## src/rtl/spi_minion_mc_pkg.sv

```systemverilog
// Shared definitions for the multi-channel SPI minion adapter.
//   state_e    : minion FSM states
//   calc_abits : channel-address width for a given channel count
//   FLD_*      : frame field positions, counted down from the frame MSB
package spi_minion_mc_pkg;

  typedef enum logic {
    IDLE  = 1'b0,
    SHIFT = 1'b1
  } state_e;

  // Smallest r with 2**r >= n.
  function automatic int calc_abits(input int n);
    int r;
    r = 0;
    for (int i = 0; i < 31; i++)
      if ((1 << i) < n) r = i + 1;
    return r;
  endfunction

  // Field bit index = nbits - FLD_x (val_wrt/val on top, then val_rd/spc,
  // then the address MSB).
  localparam int FLD_VAL_WRT = 1;
  localparam int FLD_VAL_RD  = 2;
  localparam int FLD_ADDR    = 3;

endpackage

```

## src/rtl/spi_minion_mc_fifo.sv

```systemverilog
// Registered synchronous FIFO with val/rdy on both sides, no bypass.
//   enq_val/enq_msg : write side; accepted when not full, or when full
//                     and a dequeue happens in the same cycle
//   full            : occupancy == num_entries
//   deq_val/deq_rdy/deq_msg : read side, deq_msg is the head entry
module spi_minion_mc_fifo #(
  parameter int dbits       = 4,
  parameter int num_entries = 2
) (
  input  logic             clk,
  input  logic             reset,
  input  logic             enq_val,
  input  logic [dbits-1:0] enq_msg,
  output logic             full,
  output logic             deq_val,
  input  logic             deq_rdy,
  output logic [dbits-1:0] deq_msg
);

  localparam int PW = (num_entries > 1) ? $clog2(num_entries) : 1;
  localparam int CW = $clog2(num_entries + 1);

  logic [num_entries-1:0][dbits-1:0] mem;
  logic [PW-1:0] wr_ptr, rd_ptr;
  logic [CW-1:0] count;
  logic          enq_fire, deq_fire;

  function automatic logic [PW-1:0] ptr_inc(input logic [PW-1:0] p);
    return (p == PW'(num_entries - 1)) ? '0 : p + 1'b1;
  endfunction

  assign full     = (count == CW'(num_entries));
  assign deq_val  = (count != '0);
  assign deq_msg  = mem[rd_ptr];
  assign deq_fire = deq_val & deq_rdy;
  assign enq_fire = enq_val & (~full | deq_fire);

  always_ff @(posedge clk or negedge reset) begin
    if (!reset) begin
      mem    <= '0;
      wr_ptr <= '0;
      rd_ptr <= '0;
      count  <= '0;
    end else begin
      if (enq_fire) begin
        mem[wr_ptr] <= enq_msg;
        wr_ptr      <= ptr_inc(wr_ptr);
      end
      if (deq_fire) rd_ptr <= ptr_inc(rd_ptr);
      case ({enq_fire, deq_fire})
        2'b10:   count <= count + CW'(1);
        2'b01:   count <= count - CW'(1);
        default: count <= count;
      endcase
    end
  end

endmodule

```

## src/rtl/spi_minion_multichan_adapter.sv

```systemverilog
// SPI (mode 0) minion that routes each frame to one of nchan val/rdy
// channel pairs selected by an address field in the frame.
//   clk, reset (async, active low)
//   cs, sclk, mosi, miso        : SPI pins (cs active low)
//   recv_msg/val/rdy            : per-channel data into the read FIFOs
//   send_msg/val/rdy            : per-channel data out of the write FIFOs
//   wr_drop                     : pulse when a write hits a full/absent FIFO
//   minion_parity               : XOR of data of the last accepted frame
//   adapter_parity              : XOR of data of the last loaded outbound frame
module spi_minion_multichan_adapter
  import spi_minion_mc_pkg::*;
#(
  parameter int  nbits       = 8,
  parameter int  nchan       = 4,
  parameter int  num_entries = 2,
  localparam int abits       = calc_abits(nchan),
  localparam int dbits       = nbits - 2 - abits
) (
  input  logic                   clk,
  input  logic                   reset,
  input  logic                   cs,
  input  logic                   sclk,
  input  logic                   mosi,
  output logic                   miso,
  input  logic [nchan*dbits-1:0] recv_msg,
  input  logic [nchan-1:0]       recv_val,
  output logic [nchan-1:0]       recv_rdy,
  output logic [nchan*dbits-1:0] send_msg,
  output logic [nchan-1:0]       send_val,
  input  logic [nchan-1:0]       send_rdy,
  output logic                   wr_drop,
  output logic                   minion_parity,
  output logic                   adapter_parity
);

  localparam int NSEL = 1 << abits;           // address space incl. unused codes
  localparam int CW   = $clog2(nbits + 2);

  // ---------------- pin synchronisers + edge detect ----------------
  logic cs_s1, cs_s2, cs_q, sclk_s1, sclk_s2, sclk_q, mosi_s1, mosi_s2;
  logic cs_fall, cs_rise, sclk_rise, sclk_fall;

  always_ff @(posedge clk or negedge reset) begin
    if (!reset) begin
      {cs_s1, cs_s2, cs_q}       <= 3'b111;
      {sclk_s1, sclk_s2, sclk_q} <= 3'b111;
      {mosi_s1, mosi_s2}         <= 2'b00;
    end else begin
      {cs_s1, cs_s2, cs_q}       <= {cs, cs_s1, cs_s2};
      {sclk_s1, sclk_s2, sclk_q} <= {sclk, sclk_s1, sclk_s2};
      {mosi_s1, mosi_s2}         <= {mosi, mosi_s1};
    end
  end

  assign cs_fall   =  cs_q   & ~cs_s2;
  assign cs_rise   = ~cs_q   &  cs_s2;
  assign sclk_rise = ~sclk_q &  sclk_s2;
  assign sclk_fall =  sclk_q & ~sclk_s2;

  // ---------------- FSM ----------------
  state_e          state, state_nxt;
  logic            do_pull, do_push;
  logic [CW-1:0]   cnt;

  always_ff @(posedge clk or negedge reset) begin
    if (!reset) state <= IDLE;
    else        state <= state_nxt;
  end

  always_comb begin
    state_nxt = state;
    case (state)
      IDLE:    if (cs_fall) state_nxt = SHIFT;
      SHIFT:   if (cs_rise) state_nxt = IDLE;
      default: state_nxt = IDLE;
    endcase
  end

  // A frame is only acted on if exactly nbits bits were clocked in.
  always_comb begin
    do_pull = 1'b0;
    do_push = 1'b0;
    case (state)
      IDLE:    do_pull = cs_fall;
      SHIFT:   do_push = cs_rise & (cnt == CW'(nbits));
      default: ;
    endcase
  end

  // ---------------- frame fields ----------------
  logic [nbits-1:0] shreg;
  logic             in_val_wrt, in_val_rd;
  logic [abits-1:0] in_addr;
  logic [dbits-1:0] in_data;

  assign in_val_wrt = shreg[nbits-FLD_VAL_WRT];
  assign in_val_rd  = shreg[nbits-FLD_VAL_RD];
  assign in_addr    = shreg[nbits-FLD_ADDR -: abits];
  assign in_data    = shreg[dbits-1:0];

  // ---------------- channel FIFOs ----------------
  // Arrays span the whole address space; unused codes look like a full,
  // empty channel so out-of-range writes drop and reads return val=0.
  logic [NSEL-1:0]            rf_val_x, wf_full_x, rf_deq;
  logic [NSEL-1:0][dbits-1:0] rf_msg_x;
  logic                       rd_pend, pull_hit;
  logic [abits-1:0]           rd_sel;

  for (genvar j = 0; j < NSEL; j++) begin : g_sel
    if (j < nchan) begin : g_ch
      logic rf_full;

      assign rf_deq[j]   = do_pull & pull_hit & (rd_sel == abits'(j));
      assign recv_rdy[j] = ~rf_full;

      spi_minion_mc_fifo #(.dbits(dbits), .num_entries(num_entries)) u_rd_fifo (
        .clk     (clk),
        .reset   (reset),
        .enq_val (recv_val[j] & ~rf_full),
        .enq_msg (recv_msg[j*dbits +: dbits]),
        .full    (rf_full),
        .deq_val (rf_val_x[j]),
        .deq_rdy (rf_deq[j]),
        .deq_msg (rf_msg_x[j])
      );

      spi_minion_mc_fifo #(.dbits(dbits), .num_entries(num_entries)) u_wr_fifo (
        .clk     (clk),
        .reset   (reset),
        .enq_val (do_push & in_val_wrt & (in_addr == abits'(j)) & ~wf_full_x[j]),
        .enq_msg (in_data),
        .full    (wf_full_x[j]),
        .deq_val (send_val[j]),
        .deq_rdy (send_rdy[j]),
        .deq_msg (send_msg[j*dbits +: dbits])
      );
    end else begin : g_pad
      assign rf_deq[j]    = 1'b0;
      assign rf_val_x[j]  = 1'b0;
      assign rf_msg_x[j]  = '0;
      assign wf_full_x[j] = 1'b1;
    end
  end

  // ---------------- outbound frame ----------------
  logic [nbits-1:0] pull_frame;

  assign pull_hit   = rd_pend & rf_val_x[rd_sel];
  assign pull_frame = {pull_hit, ~wf_full_x[rd_sel], rd_sel,
                       pull_hit ? rf_msg_x[rd_sel] : {dbits{1'b0}}};

  // ---------------- datapath ----------------
  always_ff @(posedge clk or negedge reset) begin
    if (!reset) begin
      shreg          <= '0;
      cnt            <= '0;
      miso           <= 1'b0;
      rd_pend        <= 1'b0;
      rd_sel         <= '0;
      wr_drop        <= 1'b0;
      minion_parity  <= 1'b0;
      adapter_parity <= 1'b0;
    end else begin
      wr_drop <= do_push & in_val_wrt & wf_full_x[in_addr];
      if (do_pull) begin
        shreg          <= pull_frame;
        cnt            <= '0;
        miso           <= pull_frame[nbits-1];
        rd_pend        <= 1'b0;
        adapter_parity <= ^pull_frame[dbits-1:0];
      end else if (state == SHIFT) begin
        if (sclk_rise) begin
          shreg <= {shreg[nbits-2:0], mosi_s2};
          if (cnt != CW'(nbits + 1)) cnt <= cnt + CW'(1);
        end
        if (sclk_fall) miso <= shreg[nbits-1];
      end
      if (do_push) begin
        minion_parity <= ^in_data;
        if (in_val_rd) begin
          rd_pend <= 1'b1;
          rd_sel  <= in_addr;
        end
      end
    end
  end

endmodule

```

## config.mk

```make
export PLATFORM = asap7
export DESIGN_NAME = spi_minion_multichan_adapter
export DESIGN_NICKNAME = d
export VERILOG_FILES = /design/src/rtl/spi_minion_mc_pkg.sv /design/src/rtl/spi_minion_mc_fifo.sv /design/src/rtl/spi_minion_multichan_adapter.sv
export SDC_FILE = /design/constraint.sdc
export NUM_CORES = 1
export LEC_CHECK = 0
export BUFFER_PORTS_ARGS = -buffer_cell BUFx3_ASAP7_75t_R
export CORE_MARGIN = 1
export CORE_UTILIZATION = 40
export CORNER = TC
export DETAILED_ROUTE_END_ITERATION = 12
export MAX_ROUTING_LAYER = M5
export PLACE_DENSITY = 0.66
export SKIP_LAST_GASP = 1
export SLEW_MARGIN = 20
export SYNTH_ARGS = -nofsm -noshare
export SYNTH_HDL_FRONTEND = slang
export SYNTH_SLANG_ARGS = --single-unit
```

## constraint.sdc

```tcl
# times in ps, capacitances in fF
create_clock -name clk -period 280 [get_ports clk]
set_input_delay 14 -clock clk [delete_from_list [all_inputs] [get_ports clk]]
set_output_delay 14 -clock clk [all_outputs]
set_load 1 [all_outputs]
```

## asap7_excerpts/config.mk

```make
# Some lines of asap7/config.mk
# The design's config.mk overrides what is set with ?=.
export DONT_USE_CELLS          = *x1p*_ASAP7* *xp*_ASAP7*
export DONT_USE_CELLS          += SDF* ICG*
export IO_PLACER_H             ?= M4
export IO_PLACER_V             ?= M5
export PLACE_DENSITY ?= 0.60
export MIN_ROUTING_LAYER       ?= M2
export MIN_CLK_ROUTING_LAYER   ?= M4
export MAX_ROUTING_LAYER       ?= M7
```

## asap7_excerpts/tech.lef

```lef
# Some lines of asap7/lef/asap7_tech_1x_201209.lef
LAYER M2
  TYPE ROUTING ;
  DIRECTION HORIZONTAL ;
  WIDTH 0.018 ;
  PITCH 0.045 0.036 ;
END M2
LAYER M3
  TYPE ROUTING ;
  DIRECTION VERTICAL ;
  PITCH 0.036 ;
  WIDTH 0.018 ;
END M3
LAYER M4
  TYPE ROUTING ;
  DIRECTION HORIZONTAL ;
  PITCH 0.048 ;
  WIDTH 0.024 ;
END M4
LAYER M5
  TYPE ROUTING ;
  DIRECTION VERTICAL ;
  PITCH 0.048 ;
  WIDTH 0.024 ;
END M5
LAYER M6
  TYPE ROUTING ;
  DIRECTION HORIZONTAL ;
  PITCH 0.064 ;
  WIDTH 0.032 ;
END M6
LAYER M7
  TYPE ROUTING ;
  DIRECTION VERTICAL ;
  PITCH 0.064 ;
  WIDTH 0.032 ;
  TYPE ROUTING ;
  DIRECTION VERTICAL ;
END M7
# Some lines of asap7/lef/asap7sc7p5t_28_R_1x_220121a.lef
SITE asap7sc7p5t
  CLASS CORE ;
  SIZE 0.054 BY 0.270 ;
END asap7sc7p5t
```

## asap7_excerpts/setRC.tcl

```tcl
# Some lines of asap7/setRC.tcl
# Resistance in kohm and capacitance in fF, per um of wire. Final timing uses extracted values instead.
set_layer_rc -layer M2 -resistance 4.62311E-02 -capacitance 1.84542E-01
set_layer_rc -layer M3 -resistance 3.63251E-02 -capacitance 1.53955E-01
set_layer_rc -layer M4 -resistance 2.03083E-02 -capacitance 1.89434E-01
set_layer_rc -layer M5 -resistance 1.93005E-02 -capacitance 1.71593E-01
set_layer_rc -layer M6 -resistance 1.18619E-02 -capacitance 1.76146E-01
set_layer_rc -layer M7 -resistance 1.25311E-02 -capacitance 1.47030E-01
set_wire_rc -signal -resistance 3.23151E-02 -capacitance 1.73323E-01
set_wire_rc -clock -resistance 5.13971E-02 -capacitance 1.44549E-01
```

## asap7_excerpts/cells.lib

```liberty
/* Excerpt of the cell library that the flow read, with its values unchanged. Cells: for some kinds
   of gate, the type with the most total area after synthesis of the first run. Some cells of the
   worst setup path after layout of the first run are included. Some of that path's arcs have their
   delay table, with only the index points near the path's slews and loads. Of an arc's conditions,
   only those that set its delay on the path are kept. Units and nominal conditions, the same in
   each file, are given once. Other cells, attributes and tables are omitted. */
/* asap7/lib/NLDM/asap7sc7p5t_AO_RVT_TT_nldm_211120.lib.gz */
library (asap7sc7p5t_AO_RVT_TT_nldm_211120) {
  delay_model : table_lookup;
  capacitive_load_unit (1,ff);
  leakage_power_unit : "1pW";
  time_unit : "1ps";
  voltage_unit : "1V";
  nom_temperature : 25;
  nom_voltage : 0.7;
  operating_conditions (PVT_0P7V_25C) {
    process : 1;
    temperature : 25;
    voltage : 0.7;
  }
  lu_table_template (delay_template_7x7_x1) {
    variable_1 : input_net_transition;
    variable_2 : total_output_net_capacitance;
  }
  cell (AO21x1_ASAP7_75t_R) {
    area : 0.08748;
    leakage_power () {
      value : 121.333;
    }
    pin (Y) {
      direction : output;
      function : "(A1 * A2) + (B)";
      max_capacitance : 46.08;
      timing () {
        related_pin : "B";
        timing_sense : positive_unate;
        timing_type : combinational;
        when : "(!A1 * A2)";
        cell_fall (delay_template_7x7_x1) {
          index_1 ("5, 10");
          index_2 ("0.72, 1.44");
          values ( \
            "20.81, 23.8612", \
            "22.0584, 25.1099" \
          );
        }
      }
    }
    pin (A1) {
      direction : input;
      capacitance : 0.556025;
    }
    pin (A2) {
      direction : input;
      capacitance : 0.57002;
    }
    pin (B) {
      direction : input;
      capacitance : 0.570737;
    }
  }
}
/* asap7/lib/NLDM/asap7sc7p5t_OA_RVT_TT_nldm_211120.lib.gz */
library (asap7sc7p5t_OA_RVT_TT_nldm_211120) {
  lu_table_template (delay_template_7x7_x1) {
    variable_1 : input_net_transition;
    variable_2 : total_output_net_capacitance;
  }
  cell (OA211x2_ASAP7_75t_R) {
    area : 0.11664;
    pin (Y) {
      direction : output;
      function : "(A1 * B * C) + (A2 * B * C)";
      max_capacitance : 92.16;
      timing () {
        related_pin : "B";
        timing_sense : positive_unate;
        timing_type : combinational;
        when : "(A1 * A2 * C)";
        cell_fall (delay_template_7x7_x1) {
          index_1 ("5, 10");
          index_2 ("1.44, 2.88, 5.76");
          values ( \
            "35.09, 39.0991, 45.5272", \
            "36.8354, 40.8781, 47.2683" \
          );
        }
      }
    }
    pin (A1) {
      direction : input;
      capacitance : 0.488092;
    }
    pin (A2) {
      direction : input;
      capacitance : 0.516908;
    }
    pin (B) {
      direction : input;
      capacitance : 0.393812;
    }
    pin (C) {
      direction : input;
      capacitance : 0.404454;
    }
  }
}
/* asap7/lib/NLDM/asap7sc7p5t_SEQ_RVT_TT_nldm_220123.lib */
library (asap7sc7p5t_SEQ_RVT_TT_nldm_220123) {
  lu_table_template (delay_template_7x7) {
    variable_1 : input_net_transition;
    variable_2 : total_output_net_capacitance;
  }
  cell (DFFASRHQNx1_ASAP7_75t_R) {
    area : 0.37908;
    leakage_power () {
      value : 288.555;
    }
    pin (QN) {
      direction : output;
      function : "IQN";
      max_capacitance : 46.08;
      timing () {
        related_pin : "CLK";
        timing_sense : non_unate;
        timing_type : rising_edge;
        cell_fall (delay_template_7x7) {
          index_1 ("10, 20, 40");
          index_2 ("2.88, 5.76");
          values ( \
            "68.9454, 82.3745", \
            "72.3062, 85.7377", \
            "77.9739, 91.4094" \
          );
        }
      }
    }
    pin (CLK) {
      direction : input;
      capacitance : 0.462899;
    }
    pin (D) {
      direction : input;
      capacitance : 0.561679;
    }
    pin (RESETN) {
      direction : input;
      capacitance : 0.73979;
    }
    pin (SETN) {
      direction : input;
      capacitance : 1.07945;
    }
    ff (IQN,IQNN) {
      clear : "!SETN";
      clocked_on : "CLK";
      next_state : "!D";
      preset : "!RESETN";
    }
  }
}
/* asap7/lib/NLDM/asap7sc7p5t_SIMPLE_RVT_TT_nldm_211120.lib.gz */
library (asap7sc7p5t_SIMPLE_RVT_TT_nldm_211120) {
  lu_table_template (delay_template_7x7_x1) {
    variable_1 : input_net_transition;
    variable_2 : total_output_net_capacitance;
  }
  cell (AND2x2_ASAP7_75t_R) {
    area : 0.08748;
    pin (Y) {
      direction : output;
      function : "(A * B)";
      max_capacitance : 92.16;
      timing () {
        related_pin : "B";
        timing_sense : positive_unate;
        timing_type : combinational;
        cell_fall (delay_template_7x7_x1) {
          index_1 ("40, 80");
          index_2 ("1.44, 2.88, 5.76");
          values ( \
            "30.8326, 34.0313, 39.3245", \
            "39.9316, 43.3393, 48.9381" \
          );
        }
      }
    }
    pin (A) {
      direction : input;
      capacitance : 0.483326;
    }
    pin (B) {
      direction : input;
      capacitance : 0.526322;
    }
  }
  cell (NAND2x1_ASAP7_75t_R) {
    area : 0.08748;
    leakage_power () {
      value : 91.2355;
    }
    pin (Y) {
      direction : output;
      function : "(!A) + (!B)";
      max_capacitance : 46.08;
    }
    pin (A) {
      direction : input;
      capacitance : 0.990183;
    }
    pin (B) {
      direction : input;
      capacitance : 0.990331;
    }
  }
  cell (XNOR2x2_ASAP7_75t_R) {
    area : 0.16038;
    pin (Y) {
      direction : output;
      function : "(A * B) + (!A * !B)";
      max_capacitance : 92.16;
      timing () {
        related_pin : "B";
        timing_sense : negative_unate;
        timing_type : combinational;
        when : "!A";
        cell_fall (delay_template_7x7_x1) {
          index_1 ("10, 20");
          index_2 ("1.44, 2.88");
          values ( \
            "35.6131, 39.2336", \
            "38.2382, 41.883" \
          );
        }
      }
    }
    pin (A) {
      direction : input;
      capacitance : 0.972655;
    }
    pin (B) {
      direction : input;
      capacitance : 0.940348;
    }
  }
  cell (XOR2x2_ASAP7_75t_R) {
    area : 0.16038;
    pin (Y) {
      direction : output;
      function : "(A * !B) + (!A * B)";
      max_capacitance : 92.16;
      timing () {
        related_pin : "B";
        timing_sense : negative_unate;
        timing_type : combinational;
        when : "A";
        cell_rise (delay_template_7x7_x1) {
          index_1 ("10, 20");
          index_2 ("1.44, 2.88");
          values ( \
            "34.2749, 38.0655", \
            "37.7394, 41.5295" \
          );
        }
      }
    }
    pin (A) {
      direction : input;
      capacitance : 0.920837;
    }
    pin (B) {
      direction : input;
      capacitance : 0.972031;
    }
  }
}
```

# Cells and area after synthesis of the first run, for the excerpt's cell types
# cell n area_um2
set synth_cells_by_type {}
lappend synth_cells_by_type {DFFASRHQNx1 124 47.006}
lappend synth_cells_by_type {AO21x1 62 5.424}
lappend synth_cells_by_type {NAND2x1 61 5.336}
lappend synth_cells_by_type {XNOR2x2 29 4.651}
lappend synth_cells_by_type {AND2x2 47 4.112}
lappend synth_cells_by_type {OA211x2 9 1.050}
lappend synth_cells_by_type {XOR2x2 3 0.481}
lappend synth_cells_by_type {{other types (29)} 301 26.448}
lappend synth_cells_by_type {{all cells} 636 94.508}

# Worst setup path after layout of the first run, arc by arc
# With extracted wires. A load is pins plus wire; the timer also models wire resistance, so a delay can differ from the table's value at that load.
dict set report layout_launch {
  path_type {register to register}
  launch_clk_at_ps 83.1
}
# cell arc edges input_wire_delay_ps input_transition_ps fanout load_cap_fF cell_delay_ps
set layout_path_arcs {}
lappend layout_path_arcs {DFFASRHQNx1 CLK->QN rise->fall 0.0 14.6 5 4.02 75.6}
lappend layout_path_arcs {AND2x2 B->Y fall->fall 0.5 47.4 1 0.65 30.7}
lappend layout_path_arcs {AO21x1 B->Y fall->fall 0.0 8.6 1 1.37 24.4}
lappend layout_path_arcs {OA22x2 A2->Y fall->fall 0.2 14.6 1 0.63 25.4}
lappend layout_path_arcs {OA211x2 B->Y fall->fall 0.1 9.6 2 1.70 37.4}
lappend layout_path_arcs {XOR2x2 B->Y fall->rise 0.1 16.3 1 1.12 35.6}
lappend layout_path_arcs {XNOR2x2 B->Y rise->fall 0.1 11.1 1 0.64 33.9}
lappend layout_path_arcs {AO22x2 B2->Y fall->fall 0.0 9.1 1 0.70 24.7}
dict set report layout_capture {
  t_arrival_ps 372.0
  t_required_ps 355.0
  slack_ps -17.0
}

==> results of run 1 <==
[area by class of cell]
cell class / instances / area, sq um
well taps: 112 / 3.27
inverters: 64 / 2.89
flip-flops and latches: 124 / 47.0
clock buffers: 20 / 3.89
repair buffers: 270 / 22.1
tie cells: 124 / 5.42
multi-input cells: 409 / 42.4
fillers: 1214 / 104
clock inverters: 12 / 1.08
[registers in the layout, indices dropped and copies added (netlist names), 2 cells and up]
name,flops
g_sel.g_ch.u_rd_fifo.wr_ptr,4
g_sel.g_ch.u_wr_fifo.rd_ptr,4
cnt,4
g_sel.g_ch.u_rd_fifo.rd_ptr,4
g_sel.g_ch.u_wr_fifo.mem,32
g_sel.g_ch.u_wr_fifo.wr_ptr,4
g_sel.g_ch.u_wr_fifo.count,8
g_sel.g_ch.u_rd_fifo.mem,32
g_sel.g_ch.u_rd_fifo.count,8
rd_sel,2
shreg,8
[per-layer routing]
metal,GRT usage,vias to the layer above
M4,0.0219,39
M5,0.0169,0
M7,-,-
M2,0.172,3721
M1,-,2702
M3,0.152,267
M6,-,0
[worst max-delay path, cell delays in order, from the launching register on]
cell and delay (ps):
DFFASRHQNx1 76, AND2x2 31, AO21x1 24, OA22x2 25
OA211x2 37, XOR2x2 36, XNOR2x2 34, AO22x2 25
[power breakdown]
group | switching (mW) | internal (mW)
Combinational | 0.298 | 0.465
Sequential | 0.0828 | 0.525
Clock | 0.236 | 0.306
[placed cells by master, fill, tap and decap left out, drive strengths merged]
cell type / instances
BUF: 290
DFFASRHQN: 124
TIEHI: 124
INV: 76
AO21: 62
NAND2: 62
NOR2: 51
AND2: 47
OA21: 36
XNOR2: 31
AND3: 20
AOI21: 19
OR3: 15
OAI21: 11
OA211: 9
OR4: 8
OR2: 7
OA22: 5
AO32: 5
OR5: 5
AO221: 4
OAI22: 3
XOR2: 3
AND4: 3
MAJ: 1
NOR3: 1
AO22: 1
[cell families (layout without fill, tap and decap cells)]
logic type,Yosys count,after routing,synth area share
fa+ha+maj,1,1,0.00139
other cells,1,124,0.000463
compound gates,155,155,0.171
flops,124,124,0.497
simple gates,219,219,0.211
buf+inv,102,366,0.0616
xor+xnor,34,34,0.0580
[timing repair]
action                                  4_1_cts  5_1_grt
setup buffers                                 4        6
pin swaps                                    19       23
resized for setup                            11        7
endpoints found under the setup margin       51       52
endpoints found under the hold margin       180        7
hold buffers                                136        1
[metrics by stage]
| stage | hold WS, ps | instances |
|---|---|---|
| after floorplan | -12.7 | 759 |
| after global placement | 18.2 | 957 |
| after detailed placement | 18.2 | 957 |
| after CTS | 2.32 | 1129 |
| after global routing | 5.51 | 1135 |
| final | 7.75 | 1135 |
[path summary, 6_finish.rpt]
kind	endpoint	slack [ps]	cells after the start
min reg2reg	sclk_s2	43	1
max	adapter_parity	-17	7
min	g_sel[1].g_ch.u_wr_fifo.count[1]	8	6
min in group asynchronous	g_sel[1].g_ch.u_wr_fifo.mem[6]	14	6
max in group asynchronous	cs_s1	176	6
max reg2reg	adapter_parity	-17	7
==> summary.txt, run 1 <==
Clock network
  – TritonCTS clock tree: done
  – Skew-Pair Late Insertion Delay: 84 ps
  – CTS Buffer Depth: 2
  – H-tree Lvls: 4
  – Worst-path clk slew: 15 ps
  – Clock Sinks: about 120
  – Root Driver: BUFx4
  – Inserted Clock Buffers: 17

GRT
  – Total GRT Usage: 0.0970
  – First-pass GRT wire length: 2950 um
  – Gr ovfl total: 0
  – Largest net degree at the start of global routing: 45
  – Vias in the first global route: about 6400

Setup path
  – Worst EP arrival: 372 ps
  – Crit path required time: approximately 350 ps
  – Type of origin of the critical path: register
  – Crit path max fanout: 5
  – Endpoint class of the critical path: register
  – FF-to-FF Start: g_sel[1].g_ch.u_rd_fifo.rd_ptr
  – Worst Setup SP: g_sel[1].g_ch.u_rd_fifo.rd_ptr
  – Crit Path Class: reg -> reg

Synth
  – Post-synth top cells: DFFASRHQNx1 (124), AO21x1 (62), INVx1 (62)
  – Netlist cell types: 36
  – Ys async rst share: 1.00
  – Synth area leaders: DFFASRHQNx1 (50%), AO21x1 (5.7%), NAND2x1 (5.6%)
  – Primary FF master, synth: DFFASRHQNx1
  – Synthesized area: 94.5 sq um
  – Count leader, synth: DFFASRHQNx1
  – Post-synth top area cell: DFFASRHQNx1
  – Mapped Cells: 636
  – Syn Area/Cell: 0.149 sq um
  – Synth warnings: 1
  – Yosys reg bits: 124
  – Seq/Total Area, Yosys: 0.497
  – Synth top area share: 0.497

Floorplan
  – Die W: 17.4 um
  – Row cnt: 56
  – Die area: 302 sq um
  – CORE AREA: around 230 sq um
  – Die H: ~17 um
  – Starting Density: 0.408
  – Ports: 57

Pwr
  – VDD IR max: 4.44 mV
  – Total chip power: about 1.9 mW
  – Pwr/cell area: 14900 mW/mm^2
  – Leak pwr: 106 nW

Worst hold path
  – Hold/Removal Path Class: in -> reg
  – HP Start: send_rdy[1]

Final layout
  – Final Util: 0.552
  – Nets: 1039
  – Design Area, Final: 128 sq um
  – P&R area growth vs syn: 35.5%
  – Fraction of layout cells with a size suffix above 1: 0.451
  – Antenna fix cells: 0

Job
  – Max_cap viols: 0

Placed design
  – DP Worst Slack: -18.4 ps
  – Post-DP Area: 112 sq um
  – Post-DP HPWL: around 1200 um
  – Final GP Congestion: 0.606
  – Port bufs: 56

Drt
  – Total Wirelength: 1750 um
  – Top Metal Used: M5
  – Wire per inst: 1.54 um
  – Post-route antenna net violation count: 0
  – M4 wire length: 120 um
  – Vias/cell: 5.93
  – M2 wire length: 712 um
  – DRC: 0
  – M3 routed WL: 881 um
  – Initial DRT Pass Iterations: 3
  – Number of DRC markers in iteration 0: between 100 and 150
  – Via count: 6729

Timing
  – Final Skew: 5.50 ps
  – Final min period: 297 ps
  – Slew HR: 0.626
  – Setup WS post-layout: -17.0 ps
  – Setup Total Neg Slack: -272 ps
  – Max-slew violations: 0
  – Final worst-path cycle share: 1.06
  – Final Hold Viols: 0
  – Worst-Margin Slew: 120 ps
  – Setup-failing EPs final: 45
  – Unrepaired setup endpoints after global routing: true
  – Max Fclk: 3370 MHz

Outcome
  – Status: finished, violations left
  – Failing checks: negative setup slack
Power figures use the tool's default switching activity.
==> inputs of run 2 (changes only) <==
--- a/config.mk
+++ b/config.mk
@@ -6,9 +6,11 @@
 export NUM_CORES = 1
 export LEC_CHECK = 0
 export BUFFER_PORTS_ARGS = -buffer_cell BUFx3_ASAP7_75t_R
+export CORE_ASPECT_RATIO = 0.9
 export CORE_MARGIN = 1
 export CORE_UTILIZATION = 40
 export CORNER = TC
+export CTS_BUF_LIST = BUFx4_ASAP7_75t_R BUFx8_ASAP7_75t_R BUFx16f_ASAP7_75t_R
 export DETAILED_ROUTE_END_ITERATION = 12
 export MAX_ROUTING_LAYER = M5
 export PLACE_DENSITY = 0.66
==> summary.txt, run 2 (synthesis gave the netlist of run 1 again) <==
Floorplan
  – Die H: 16.6 um (-4.5%)
  – Ports: 57 (unchanged)
  – CORE AREA: 231 sq um (-0.36%)
  – Row cnt: 53 (-5.4%)
  – Die W: 18.2 um (+4.8%)
  – Starting Density: 0.409 (+0.00147)
  – Die area: 302 sq um (about the same)

Pwr
  – NetSw: 0.633 mW (+2.7%)
  – Leak pwr: 111 nW (+4.9%)
  – Clk network pwr share: 0.335 (+0.052)
  – Internal power: 1.47 mW (+14%)
  – Switching portion of total power: 0.301 (-0.0217)
  – VDD IR max: 8.86 mV (+99%)
  – Total chip power: 2.11 mW (+10%)
  – Logic pwr share: 0.383 (-0.016)
  – Register share of total power: 0.282 (-0.036)
  – Pwr/cell area: 15900 mW/mm^2 (+6.5%)

Final layout
  – Most common cell after layout, fill and taps aside: BUFx2
  – Antenna fix cells: 0 (unchanged)
  – Fraction of layout cells with a size suffix above 1: 0.469 (+0.0187)
  – Fillers: 1212 (-0.16%)
  – Most frequent cells in the layout: BUFx2 (175), DFFASRHQNx1 (124), TIEHIx1 (124)
  – Nets: 1077 (+3.7%)
  – Top flop regs: g_sel.g_ch.u_rd_fifo.mem x32, g_sel.g_ch.u_wr_fifo.mem x32
  – Design Area, Final: 132 sq um (+3.3%)
  – Final Util: 0.573 (+0.0205)
  – Final Non-Filler Cells: 1165 (+2.6%)
  – P&R area growth vs syn: 40.0%

GRT
  – M2 Usage GRT: 0.181 (+0.00899)
  – Vias in the first global route: 6440 (+0.016%)
  – M4 Usage GRT: 0.0223 (+0.000373)
  – Gr ovfl total: 0 (unchanged)
  – Global routing usage on M3: 0.149 (-0.00323)
  – GR peak layer: M2
  – First-pass GRT wire length: 2990 um (+1.3%)
  – Total GRT Usage: 0.0988 (+0.00177)
  – Largest net degree at the start of global routing: 38 (-16%)

Placed design
  – Post-DP Area: 111 sq um (-0.47%)
  – Final GP Congestion: 0.594 (-2.0%)
  – Port bufs: 56 (unchanged)
  – Placed cell count: 947 (-1.0%)
  – DP Worst Slack: -16.2 ps (+2.22 ps)
  – Post-DP HPWL: 1220 um (about the same)

Drt
  – Via count: 6996 (+4.0%)
  – Initial DRT Pass Iterations: 4 (+1)
  – Number of DRC markers in iteration 0: 130 (+16%)
  – Wire per inst: 1.57 um (+1.9%)
  – DRC: 0 (unchanged)
  – Post-route antenna net violation count: 0 (unchanged)
  – Vias/cell: 6.01 (+1.3%)
  – Total Wirelength: 1830 um (+4.6%)

Outcome
  – Status: finished, violations left
  – Failing checks: negative setup slack

Timing
  – Hold slack: 1.46 ps (-6.29 ps)
  – Setup-failing EPs final: 26 (-42%)
  – Final min period: 300 ps (+3.52 ps)
  – Max Fclk: 3330 MHz (-1.2%)
  – Setup Total Neg Slack: -172 ps (+100 ps)
  – Slew HR: 0.613 (-0.0128)
  – Final worst-path cycle share: 1.07 (+0.0126)
  – Worst-Margin Slew: 124 ps (+4.08 ps)
  – Unrepaired setup endpoints after global routing: true
  – Final Hold Viols: 0 (unchanged)
  – Setup WS post-layout: -20.5 ps (-3.52 ps)
  – Max-slew violations: 0 (unchanged)
  – Final Skew: 22.7 ps (+17.2 ps)

Clock network
  – Root Driver: BUFx4
  – Worst-path clk slew: 15 ps (about the same)
  – H-tree Lvls: 4 (unchanged)
  – Inserted Clock Buffers: 17 (unchanged)
  – TritonCTS clock tree: done
  – Clock Sinks: 124 (unchanged)
  – CTS Buffer Depth: 2 (unchanged)
  – Skew-Pair Late Insertion Delay: 117 ps (+33 ps)

Worst hold path
  – Hold/Removal Path Class: in -> reg
  – HP Start: send_rdy[3]

Setup path
  – Worst EP arrival: 402 ps (+30 ps)
  – Endpoint class of the critical path: register
  – Worst Setup SP: g_sel[3].g_ch.u_rd_fifo.rd_ptr
  – Crit Path Class: reg -> reg
  – Crit path max fanout: 5 (unchanged)
  – Crit path required time: 382 ps (+27 ps)
  – Type of origin of the critical path: register
  – FF-to-FF Start: g_sel[3].g_ch.u_rd_fifo.rd_ptr

Job
  – Max_cap viols: 0 (unchanged)
run 2: cell types whose count changed in the layout (fill, tap and decap cells not counted), moves of 4 or more:
| cell | change |
|---|---|
| BUFx2 | +38 |
| BUFx10 | -16 |
| BUFx16f | +16 |
| AND2x2 | +4 |
| AND2x4 | -4 |
| INVx2 | +4 |
run 2: layout make-up:
type                    instances  area, sq um  area share
clock buffers                  22         5.96      0.0451
clock inverters                 8        0.525     0.00397
inverters                      64         2.87      0.0217
multi-input cells             409         42.5       0.321
flip-flops and latches        124         47.0       0.355
well taps                     106         3.09      0.0234
tie cells                     124         5.42      0.0410
repair buffers                308         25.0       0.189
run 2: power by group through the flow:
stage | Combinational (mW) | Clock, mW | Sequential, mW
2_1_floorplan | 0.507 | 0 | 0.598
3_3_place_gp | 0.646 | 0 | 0.619
3_5_place_dp | 0.652 | 0 | 0.617
4_1_cts | 0.800 | 0.707 | 0.594
5_1_grt | 0.845 | 0.729 | 0.600
6_report | 0.807 | 0.705 | 0.594
run 2: worst paths after layout:
check,to,slack (ps),cells past startpoint
max in group asynchronous,g_sel[3].g_ch.u_rd_fifo.count[1],167,8
hold reg to reg,mosi_s2,43,1
hold / removal,g_sel[3].g_ch.u_wr_fifo.count[1],1,7
setup / recovery,adapter_parity,-20,7
min in group asynchronous,cs_q,8,7
setup reg to reg,adapter_parity,-20,7
run 2: worst max-delay path, stage by stage, from the launching register on:
cell and delay (ps):
DFFASRHQNx1 72, AND2x2 29, AO21x1 23, OR3x1 29, OA211x2 38, XOR2x2 36, XNOR2x2 34, AO22x2 25
run 2: per-layer routing:
layer	vias up	wire length, um	part of all wire
M1	2775	-	-
M2	3906	739	0.40
M3	267	915	0.50
M4	48	130	0.071
M5	0	40	0.022
M6	0	0	0
M7	-	0	0
run 2: what timing repair did:
action | 4_1_cts | 5_1_grt
setup buffers | 8 | 5
pin swaps | 13 | 16
gates resized for setup | 4 | 7
hold buffers | 175 | 0
endpoints found under the setup margin | 56 | 50
hold endpoints to repair | 183 | 0
==> inputs of run 3 (changes only) <==
--- a/config.mk
+++ b/config.mk
@@ -13,7 +13,7 @@
 export CTS_BUF_LIST = BUFx4_ASAP7_75t_R BUFx8_ASAP7_75t_R BUFx16f_ASAP7_75t_R
 export DETAILED_ROUTE_END_ITERATION = 12
 export MAX_ROUTING_LAYER = M5
-export PLACE_DENSITY = 0.66
+export PLACE_DENSITY = 0.68
 export SKIP_LAST_GASP = 1
 export SLEW_MARGIN = 20
 export SYNTH_ARGS = -nofsm -noshare
==> summary.txt, run 3 (synthesis gave the netlist of run 1 again) <==
Pwr
  – Pwr/cell area: 16100 mW/mm^2 (+1.1%)
  – NetSw: 0.649 mW (+2.4%)
  – Total chip power: 2.12 mW (+0.50%)
  – Internal power: 1.47 mW (-0.33%)
  – Clk network pwr share: 0.338 (+0.003)
  – Leak pwr: 110 nW (-1.1%)
  – Register share of total power: 0.281 (about the same)
  – Logic pwr share: 0.380 (-0.003)
  – VDD IR max: 8.31 mV (-6.1%)
  – Switching portion of total power: 0.306 (+0.00579)

Final layout
  – Final Util: 0.569 (-0.00347)
  – Most frequent cells in the layout: BUFx2 (171), DFFASRHQNx1 (124), TIEHIx1 (124)
  – Fraction of layout cells with a size suffix above 1: 0.463 (-0.00594)
  – Top flop regs: g_sel.g_ch.u_rd_fifo.mem x32, g_sel.g_ch.u_wr_fifo.mem x32
  – P&R area growth vs syn: 39.2%
  – Most common cell after layout, fill and taps aside: BUFx2
  – Nets: 1068 (-0.84%)
  – Antenna fix cells: 0 (unchanged)

Drt
  – Vias/cell: 5.97 (-0.62%)
  – Number of DRC markers in iteration 0: 154 (+18%)
  – Wire per inst: 1.58 um (+0.97%)
  – Initial DRT Pass Iterations: 4 (unchanged)
  – Via count: 6905 (-1.3%)
  – Total Wirelength: 1830 um (+0.27%)
  – DRC: 0 (unchanged)
  – Post-route antenna net violation count: 0 (unchanged)

Setup path
  – Largest stage delay, worst path: 71 ps (about the same)
  – Crit Path Class: reg -> reg
  – Type of origin of the critical path: register
  – Crit path max fanout: 8 (+3)
  – Endpoint class of the critical path: register
  – Worst EP arrival: 379 ps (-23 ps)
  – Crit-path slowest cell: DFFASRHQNx1
  – Buf/Inv on CP: 1 (+1)
  – Crit-path cells: INVx4 -> AND4x2 -> NAND2x2 -> OR5x1 -> NOR2x2 -> OA21x2
  – Crit path required time: 365 ps (-17 ps)
  – Cell family with most CP delay: simple AND/OR/NAND/NOR gates

Floorplan
  – Die H: 16.6 um (unchanged)
  – Row cnt: 53 (unchanged)
  – Die area: 302 sq um (unchanged)
  – Ports: 57 (unchanged)
  – Starting Density: 0.409 (unchanged)
  – Die W: 18.2 um (unchanged)
  – CORE AREA: 231 sq um (unchanged)

Clock network
  – Skew-Pair Late Insertion Delay: 106 ps (-10 ps)
  – Clock Sinks: 124 (unchanged)
  – Worst-path clk slew: 13 ps (-2 ps)
  – H-tree Lvls: 4 (unchanged)
  – TritonCTS clock tree: done
  – Root Driver: BUFx4
  – CTS Buffer Depth: 2 (unchanged)
  – Inserted Clock Buffers: 17 (unchanged)

Outcome
  – Status: finished, violations left
  – Failing checks: negative setup slack

Timing
  – Slew HR: 0.552 (-0.0613)
  – Setup WS post-layout: -14.8 ps (+5.69 ps)
  – Setup-failing EPs final: 30 (+15%)
  – Final Skew: 7.13 ps (-15.6 ps)
  – Unrepaired setup endpoints after global routing: true
  – Max-slew violations: 0 (unchanged)
  – Final worst-path cycle share: 1.05 (-0.0203)
  – Final min period: 295 ps (-5.69 ps)
  – Worst-Margin Slew: 143 ps (+19.6 ps)
  – Max Fclk: 3390 MHz (+1.9%)
  – Final Hold Viols: 0 (unchanged)

GRT
  – Total GRT Usage: 0.100 (+0.00148)
  – Largest net degree at the start of global routing: 54 (+42%)
  – First-pass GRT wire length: 3030 um (+1.3%)
  – Vias in the first global route: 6425 (-0.23%)
  – Gr ovfl total: 0 (unchanged)

Placed design
  – Post-DP HPWL: 1230 um (+0.80%)
  – Port bufs: 56 (unchanged)
  – Final GP Congestion: 0.583 (-1.9%)

Job
  – Max_cap viols: 0 (unchanged)

Worst hold path
  – Hold/Removal Path Class: in -> reg
-- run 3: changes by cell type in the layout (fill, tap and decap cells not counted), moves of 2 or more --
| cell | delta |
|---|---|
| INVx4 | +2 |
| INVx5 | +2 |
| BUFx3 | -4 |
| INVx2 | -2 |
| BUFx2 | -4 |
-- run 3: per-layer routing --
metal | vias to the layer above | wire length, um | GRT usage
M1 | 2759 | - | -
M2 | 3807 | 741 | 0.184
M3 | 294 | 922 | 0.152
M4 | 45 | 131 | 0.0214
M5 | 0 | 35 | 0.0202
M6 | 0 | 0 | -
M7 | - | 0 | -
-- run 3: final cells by class --
cell class / instances / area, sq um
Fill cell: 1119 / 99.5
Sequential cell: 124 / 47.0
Multi-Input combinational cell: 409 / 42.3
Timing Repair Buffer: 299 / 24.2
Clock buffer: 21 / 5.86
Tie cell: 124 / 5.42
Tap cell: 106 / 3.09
Inverter: 64 / 2.89
Clock inverter: 10 / 0.802
-- run 3: worst reg2reg max path, stage delays in order, from the launching register on --
cell,delay (ps)
DFFASRHQNx1,71
INVx4,12
AND4x2,40
NAND2x2,17
OR5x1,71
NOR2x2,32
OA21x2,32
-- run 3: per-stage QoR --
step                      setup TNS (ps)  hold slack (ps)  instances  area, sq um  setup slack, ps
after floorplan                     -132            -12.7        759          100            -7.56
after global placement              -166             18.0        943          111            -14.5
after detailed placement            -208             18.1        943          111            -17.9
after CTS                           -122            0.498       1154          131            -13.9
after global routing                -495            0.997       1157          132            -22.1
final                               -190             4.45       1157          132            -14.8
-- run 3: final timing paths --
| kind | slack [ps] | start | to | cells past startpoint |
|---|---|---|---|---|
| worst max-delay path | -15 | cs_s2 | g_sel[0].g_ch.u_wr_fifo.mem[5] | 6 |
| worst min-delay path | 4 | send_rdy[1] | g_sel[1].g_ch.u_wr_fifo.count[1] | 7 |
| worst max register to register | -15 | cs_s2 | g_sel[0].g_ch.u_wr_fifo.mem[5] | 6 |
| worst min register to register | 44 | cs_s1 | cs_s2 | 1 |
| max in group asynchronous | 136 | reset | cs_q | 8 |
| min in group asynchronous | 14 | reset | g_sel[2].g_ch.u_rd_fifo.wr_ptr | 7 |
-- run 3: what timing repair did --
item	in CTS	in global routing
hold buffers	170	1
gates resized for setup	3	7
setup buffers	9	2
hold endpoints to repair	183	1
pin swaps	11	20
setup endpoints to repair	54	45
gates cloned	1	0
-- run 3: power by group through the flow --
stage               combinational [mW]  sequential, mW  clock, mW
floorplan                        0.507           0.598          0
global placement                 0.643           0.621          0
CTS                              0.799           0.596      0.721
global route                     0.843           0.602      0.742
detailed placement               0.649           0.620          0
finish                           0.805           0.596      0.716
